===== src/rtl/mem_resp_demux.sv =====
// mem_resp_demux: routes in-order memory read responses to fetch (A) or load/store (B)
// using a 1-bit source tag FIFO recorded at request acceptance.
module mem_resp_demux #(
  parameter int DATA_W = 32,
  parameter int DEPTH  = 4
) (
  input  logic                       clk,
  input  logic                       rst,
  input  logic                       req_fire,
  input  logic                       req_src,
  output logic                       req_ready,
  input  logic                       mem_rvalid,
  input  logic [DATA_W-1:0]          mem_rdata,
  output logic                       mem_rready,
  output logic                       a_valid,
  output logic [DATA_W-1:0]          a_data,
  input  logic                       a_ready,
  output logic                       b_valid,
  output logic [DATA_W-1:0]          b_data,
  input  logic                       b_ready,
  output logic [$clog2(DEPTH+1)-1:0] outstanding,
  output logic                       err
);
  localparam int AW = $clog2(DEPTH);
  localparam int CW = $clog2(DEPTH+1);
  logic [DEPTH-1:0] tags_q;
  logic [AW-1:0]    wr_q, rd_q;
  logic [CW-1:0]    cnt_q, cnt_d;
  logic             err_q, err_d;
  logic             empty, full, head, push, pop;
  always_comb begin
    empty       = (cnt_q == '0);
    full        = (cnt_q == CW'(DEPTH));
    head        = tags_q[rd_q];
    req_ready   = !full;
    a_data      = mem_rdata;
    b_data      = mem_rdata;
    a_valid     = mem_rvalid && !empty && !head;
    b_valid     = mem_rvalid && !empty && head;
    // with no tag held, responses are strays: accept and drop them
    mem_rready  = empty ? 1'b1 : (head ? b_ready : a_ready);
    push        = req_fire && !full;
    pop         = mem_rvalid && mem_rready && !empty;
    cnt_d       = (push && !pop) ? cnt_q + CW'(1) : (pop && !push) ? cnt_q - CW'(1) : cnt_q;
    err_d       = err_q || (req_fire && full) || (mem_rvalid && empty);
    outstanding = cnt_q;
    err         = err_q;
  end
  always_ff @(posedge clk) begin
    if (rst) begin
      wr_q   <= '0;
      rd_q   <= '0;
      cnt_q  <= '0;
      err_q  <= 1'b0;
      tags_q <= '0;
    end else begin
      if (push) tags_q[wr_q] <= req_src;
      if (push) wr_q <= wr_q + AW'(1);
      if (pop) rd_q <= rd_q + AW'(1);
      cnt_q <= cnt_d;
      err_q <= err_d;
    end
  end
endmodule


===== config.mk =====
export PLATFORM = ihp-sg13g2
export DESIGN_NAME = mem_resp_demux
export DESIGN_NICKNAME = d
export VERILOG_FILES = /design/src/rtl/mem_resp_demux.sv
export SDC_FILE = /design/constraint.sdc
export NUM_CORES = 1
export LEC_CHECK = 0
export CAP_MARGIN = 0
export CORE_AREA = 17 17 80 83
export DETAILED_ROUTE_END_ITERATION = 16
export DIE_AREA = 0 0 97 100
export DONT_BUFFER_PORTS = 1
export GPL_TIMING_DRIVEN = 0
export SYNTH_ARGS = -nofsm -noshare
export SYNTH_HDL_FRONTEND = slang
export SYNTH_SLANG_ARGS = --single-unit

===== constraint.sdc =====
create_clock -name clk -period 1.4 [get_ports clk]
set_input_delay 0.28 -clock clk [delete_from_list [all_inputs] [get_ports clk]]
set_output_delay 0.28 -clock clk [all_outputs]
set_load 0.02 [all_outputs]

### Word-level counts from Yosys, hierarchy flattened

Cells that the tools add are included.

* register bits: 12
* bits of input ports: 39
* output and inout bits: 72
* logic and storage cells: 42

* $add $sub $neg: 4
* magnitude comparators: 3
* equality and inequality tests: 1
* muxes and demuxes: 9
* reduce and logical (&&, ||, !) cells: 20

Operators with widths (number)
* $logic_and 1x1->1: 11
* $lt 2x3->1 const B: 2
* $mux 3: 2
* $logic_not 1->1: 5
* $add 2x1->2 const B: 2
* $bwmux 4: 1
* $mux 1: 4
* $add 3x1->3 const B: 1
* $eq 3x3->1 const B: 1
* $logic_not 3->1: 1
* $sub 3x1->3 const B: 1
* $bmux 1 s2: 1
* $demux 1 s2: 1
* $ge 2x1->1 const B: 1
* $logic_or 1x1->1: 2
* $reduce_bool 2->1: 1

### Longest topological paths before layout

Gate-level depths: netlist of the first run.

* depth in word-level cells: 9
* mapped depth: 5

### Least setup slack after synthesis of the first run

OpenSTA, ideal clock, no wires.

* path type: register to register
* start point: reg rd_q[1]
* end point: reg cnt_q[2] (netlist: outstanding[2])
* setup time: 135 ps
* arrival time: 965 ps
* data required time: 1265 ps
* path slack: 300 ps
* stages on the path, launching flop included: 6
* buffers on the path: 0
* cells stage by stage: dfrbpq_1 -> mux4_1 -> mux2_2 -> a21o_1 -> and2_1 -> nor4_2

* cells in the longest elaborated chain, start to end: 9
* elaborated cells between the ends (all ways): 11

Ends and longest elaborated chain
* start: declaration: RTL line 27 `logic [AW-1:0] wr_q, rd_q;`
* start signal: assignment: RTL line 59 `if (pop) rd_q <= rd_q + AW'(1);`
* $bmux 1 s2 (*): RTL line 34 `head = tags_q[rd_q];`
* $mux 1 (implied by the code) (*): RTL line 34
* $mux 1 (*) (2 in a row): RTL line 41 `mem_rready = empty ? 1'b1 : (head ? b_ready : a_ready);`
* $logic_and 1x1->1 (*) (2 in a row): RTL line 43 `pop = mem_rvalid && mem_rready && !empty;`
* $logic_not 1->1: RTL line 44 `cnt_d = (push && !pop) ? cnt_q + CW'(1) : (pop && !push) ? cnt_q - CW'(1) : cnt_q;`
* $logic_and 1x1->1: RTL line 44
* $mux 3 / $reduce_bool 2->1 (equally long branches)
* end signal: assignment: RTL line 60 `cnt_q <= cnt_d;`
* end: declaration: RTL line 28 `logic [CW-1:0] cnt_q, cnt_d;`

Every way passes the cells marked *; elsewhere a longest branch is shown, timed or not. The select of a mux whose other input is x is not followed.
A chain may end at the register's enable or synchronous reset.

### Worst setup path in the final report of the first run

* start point: reg rd_q[1]
* end point: out mem_rready

* cells in the longest elaborated chain, start to end: 4

Ends and longest elaborated chain
* $bmux 1 s2: RTL line 34
* $mux 1 (implied by the code): RTL line 34
* $mux 1 (2 in a row): RTL line 41
* end: declaration: RTL line 14 `output logic mem_rready,`

No other way between the ends. The select of a mux whose other input is x is not followed.

==> reports/metrics.cfg, run 1 <==
[grt]
global_route.usage.total_pct = 5.53
grt_pass1_vias = 700
grt_antenna_before_repair = 0
grt_remaining_overflow = 0
wire_length_of_the_first_global_routing_pass_um = 5650
grt_max_degree = 9

[critical_path]
timing_worst_setup_path_type = reg -> out
critical_path.startpoint_type = flop
worstSetupEndpointType = output port
source_of_the_worst_register_to_register_timing_path = outstanding[0]
critical_path.startpoint = rd_q[1]
arrival_ps = 1020
cp_max_fo = 6
worst_ep_required_time_ps = 1120

[timing]
timing.setup.tns_ps = 0
fanout_violations = 0
rsz0062_at_grt = false
fin_ws_ps = 105
timing_hold_violations_final = 0
fin_worst_skew_ps = 1.64
maxSlewViolCount = 0
measured_slew_at_the_worst_slew_check_pin_ps = 238
clock.fmax_ghz = 0.772
share_of_the_cycle_needed_by_the_critical_path_after_routing_pct = 92.5
final.min_clock_period_ps = 1300
setup_violations = 0
worst_slew_slack_as_a_fraction_of_its_limit_pct = 90.5

[placement]
gpl.final_weighted_congestion = 0.496
total_half_perimeter_wirelength_after_legalization_and_detailed_placement_um = 3810
numPortBuffers = 0
dp_worst_setup_slack_ps = 188

[cts]
cts_tree = done
cts_root_buffer = buf_2
clk_transition_reported_paths_ps = 70
insertion_delay_ps = 160
tritoncts.num_buffers = 3
clkSinkCount = 12
cts_htree_levels = 1
clockBufferDepth = 2

[layout]
finalNetCount = 190
layout.cells.most_common_list = buf_1, tiehi, dfrbpq_1, nor2_1
syn2layout_area_growth_pct = 7.58
mostFrequentLayoutCell = buf_1
layout_cell_share_with_drive_strength_beyond_1_pct = 5.37
antenna-diode-count = 0

[floorplan]
tap_cells = 0
die_h_um = 100
chipWidth_um = 97
die_area_um2 = 9700
placement_rows = 16
start_util_pct = 44.4
ios = 111
core_region_area_um2 = 3770

[yosys]
syn_inst = 133
synth.lib_cells_used.distinct = 23
synth.area.top_cells = dfrbpq_1, buf_1, mux2_1, nor2b_1, a21oi_1
synth_largest_type_area_fraction_pct = 35.1
yosysTopAreaCell = dfrbpq_1
synth_warnings = 1
yosys_register_bits = 12
synth_top_flop_cell = dfrbpq_1
synth_area_um2 = 1670
ys_seq_area_share_pct = 35.1
syn-mean-instance-area_um2 = 12.6

[job]
cap_viol_max_count = 0

[outcome]
status = finished, final reports clean

[routing]
detailroute.wirelength.metal3_um = 1800
wl_metal4_um = 35
wirelength_um = 4160
detail_route.wl_per_cell_um = 27.9
drtIter0Drc = 59
top_layer_used = Metal4
detail_route.vias_per_cell = 4.94
drt.antenna.violating_nets = 0
vias = 736
firstDrtPassIters = 4
drcViolationCount = 0
routedLengthmetal2_um = 2320

[hold_path]
hold_start = rst
hold_class = in -> reg

[power_and_ir_drop]
worst_ir_drop_vdd_v = 0.00300
p_per_area_nw_per_um2 = 464
static-leakage-power_nw = 128

==> metrics by stage <==
stage	hold WS (ps)	area, um^2	cells	utilization, %	total power, mW
2_1_floorplan	310	1750	144	-	0.701
3_3_place_gp	327	1750	144	46.5	0.732
3_5_place_dp	341	1760	145	46.7	0.736
4_1_cts	152	1790	148	47.4	0.844
5_1_grt	147	1800	149	47.7	0.872
6_report	161	1800	149	47.7	0.836
==> cell usage after synthesis, types with 2 or more instances <==
cell and number:
nor3_1 4, nor2b_1 6, inv_1 5, buf_1 65, dfrbpq_1 12, mux2_1 5
xnor2_1 3, nand3_1 4, and2_1 2, a21o_1 2, a21oi_1 5, nor2_1 6
nand2_1 3, xor2_1 2
==> final cells by class <==
| type | instances | area [um^2] |
|---|---|---|
| repair buffers | 2 | 14.5 |
| fillers | 239 | 1970 |
| flip-flops and latches | 12 | 590 |
| multi-input cells | 50 | 584 |
| inverters | 5 | 27.2 |
| clock buffers | 3 | 27.2 |
| tie cells | 12 | 87.1 |
| plain buffers | 65 | 472 |
==> repair_timing <==
item                       4_1_cts  5_1_grt
gates resized for setup          0        2
setup buffers                    0        1
setup endpoints to repair        0        2
hold buffers                     0        0
==> state kept, by name, summed over array words and instances, names as in the netlist <==
signal / flops
tags_q: 4
wr_q: 2
rd_q: 2
err: 1
outstanding: 3
==> report_power, final <==
group | internal (mW) | switching, mW
Combinational | 0.0752 | 0.131
Clock | 0.0429 | 0.0664
Sequential | 0.494 | 0.0268
Total | 0.612 | 0.224
==> critical path, stage by stage (launching register included) <==
cell and delay (ps):
dfrbpq_2 220, mux4_1 260, mux2_2 190, or2_2 180
==> path summary, 6_finish.rpt <==
check                   endpoint  slack (ps)  cells after the start
hold reg to reg          rd_q[1]         350                      2
hold / removal    outstanding[2]         160                      1
setup reg to reg       tags_q[1]         160                      5
setup / recovery      mem_rready         100                      3
==> cells by family after synthesis <==
kind of cell           Yosys count  share of synthesized area (%)
XOR/XNOR                         5                           4.33
multiplexers                     7                           8.88
flip-flops                      12                           35.1
AND/OR/NAND/NOR                 30                           16.7
other                            1                          0.433
buffers and inverters           70                           29.8
AO/OA/AOI/OAI                    8                           4.77
==> metal layers <==
layer | global-route usage, % | vias up
Metal4 | 0 | 0
Metal3 | 7.86 | 10
Metal2 | 15.4 | 332
Metal5 | 0 | -
Metal1 | - | 394
Note: power is estimated with default switching activity, not from simulation.
==> inputs of run 2 (changes only) <==
clock period = 1.1 ns   (was 1.4 ns; I/O delays follow)
==> run 2 against run 1 <==
The run now ends with setup timing unresolved; clock power grew 34%; sequential share of layout area shrank 1.1 points; non-clock buffer count is 6 higher; register-to-register slack worse by 220 ps; routed wire length increased by 5.0%; setup slack got worse by 200 ps; largest power group unchanged; utilization is 2.2 points higher; final cell count rose by 4.0%; via count increased by 0.82%; global-route usage up 0.089 points.
==> reports/metrics.cfg, run 2 (synthesis results as in run 1) <==
[outcome]
status = finished with violations
failed_checks = setup timing

[floorplan]
chipWidth_um = 97
ios = 111
die_h_um = 100
die_area_um2 = 9700
placement_rows = 16
tap_cells = 0
core_region_area_um2 = 3770
start_util_pct = 44.4

[timing]
maxSlewViolCount = 0
fin_hold_ws_ps = 95.1
fin_ws_ps = -97.8
share_of_the_cycle_needed_by_the_critical_path_after_routing_pct = 109
worst_slew_slack_as_a_fraction_of_its_limit_pct = 93.6
timing.setup.tns_ps = -220
fin_worst_skew_ps = 2.36
final.min_clock_period_ps = 1200
fanout_violations = 0
measured_slew_at_the_worst_slew_check_pin_ps = 161
timing_hold_violations_final = 0
rsz0062_at_grt = true
setup_violations = 4
clock.fmax_ghz = 0.835

[power_and_ir_drop]
switching_power_mw = 0.304
p_per_area_nw_per_um2 = 582
static-leakage-power_nw = 125
power_switching_share_pct = 27.7
cellInternalPower_mw = 0.793
power.share.combinational_pct = 25.7
power_frac_seq_pct = 61.0
worst_ir_drop_vdd_v = 0.00332
clock_power_share_pct = 13.4

[critical_path]
worstSetupEndpointType = output port
r2r_end = outstanding[1]
cp_max_fo = 4
slowest_stage = mux4_1
reg2reg_slack_ps = -60
worstRegToRegCells = 6
worst_ep_required_time_ps = 880
timing.critical_path.to = mem_rready
timing.critical_path.slowest_cell_delay_ps = 240
cp_top_family = multiplexers
timing_worst_setup_path_type = reg -> out
critical_path.startpoint = rd_q[1]
arrival_ps = 980
crit_chain = mux4_1 > mux2_2 > or2_2
source_of_the_worst_register_to_register_timing_path = rd_q[1]
critical_path.startpoint_type = flop
critical_path_cell_count = 3
cp_num_buf_inv = 0

[layout]
layout_cell_share_with_drive_strength_beyond_1_pct = 11.6
mostFrequentLayoutCell = buf_1
fin_cells = 155
antenna-diode-count = 0
largest_reg_flops = 4
final_core_util_pct = 49.9
final.fill_count = 231
finalNetCount = 196
syn2layout_area_growth_pct = 12.5
regMostFlops = tags_q
layout.cells.most_common_list = buf_1, tiehi, dfrbpq_1

[hold_path]
hold_class = in -> reg
hold_start = rst

[cts]
cts_htree_levels = 1
cts_tree = done
tritoncts.num_buffers = 3
clk_transition_reported_paths_ps = 70
insertion_delay_ps = 170
clockBufferDepth = 2
cts_root_buffer = buf_2
clkSinkCount = 12

[routing]
detailroute.wirelength.metal3_um = 2110
drcViolationCount = 0
drt.antenna.violating_nets = 0
vias = 742
detail_route.wl_per_cell_um = 28.2
wirelength_um = 4370
drtIter0Drc = 43
detail_route.vias_per_cell = 4.79
firstDrtPassIters = 4
wl_metal4_um = 36
routedLengthmetal2_um = 2220

[placement]
gpl.final_weighted_congestion = 0.606
total_half_perimeter_wirelength_after_legalization_and_detailed_placement_um = 3880
post-place-cells = 145
numPortBuffers = 0

[grt]
global_route.usage.total_pct = 5.62
grt_antenna_before_repair = 0
grt_max_degree = 9
grt_pass1_vias = 687
wire_length_of_the_first_global_routing_pass_um = 5670
grt_remaining_overflow = 0

[job]
cap_viol_max_count = 0

## run 2: cell count changes in the layout (fill, tap and decap cells not counted), moves of 2 or more
cell,previous run,this run
dfrbpq_2,1,4
buf_1,67,73
nor3_2,0,2
nor3_1,4,2
dfrbpq_1,11,8
## run 2: repair_timing
| action | in CTS | in global routing |
|---|---|---|
| gates resized for setup | 6 | 6 |
| setup endpoints to repair | 11 | 12 |
| setup buffers | 2 | 5 |
| hold buffers | 0 | 0 |
| pin swaps | 4 | 4 |
## run 2: final cells by class
class / count / area, um^2 / share of cell area (%)
Buffer: 65 / 472 / 25.0
Clock buffer: 3 / 27.2 / 1.45
Inverter: 5 / 27.2 / 1.45
Multi-Input combinational cell: 50 / 617 / 32.8
Sequential cell: 12 / 595 / 31.6
Tie cell: 12 / 87.1 / 4.62
Timing Repair Buffer: 8 / 58.1 / 3.08
## run 2: metal layers
layer,GRT usage [%],part of all wire [%],up-vias
Metal1,-,-,404
Metal2,14.7,51,329
Metal3,8.66,48,9
Metal4,0,0.82,0
Metal5,0,0,-
## run 2: how the worst min path moves through the flow
stage / endpoint / slack [ps] / cells past startpoint
after CTS: outstanding[1] / 90 / 1
after floorplan: outstanding[2] / 280 / 1
after global placement: outstanding[2] / 280 / 1
final: outstanding[1] / 100 / 1
after global routing: outstanding[1] / 80 / 1
after detailed placement: outstanding[1] / 280 / 1
## run 2: power by group through the flow
stage	registers, mW	logic, mW	clock network [mW]
final	0.668	0.282	0.146
after global placement	0.674	0.258	0
after global routing	0.671	0.302	0.168
after detailed placement	0.675	0.261	0
after CTS	0.664	0.271	0.149
after floorplan	0.666	0.227	0
## run 2: through the flow
step | worst slack (ps) | cell area [um^2] | power (mW)
after floorplan | 9.26 | 1750 | 0.893
after global placement | -102 | 1750 | 0.932
after detailed placement | -122 | 1760 | 0.936
after CTS | -118 | 1830 | 1.08
after global routing | -147 | 1880 | 1.14
final | -97.8 | 1880 | 1.10
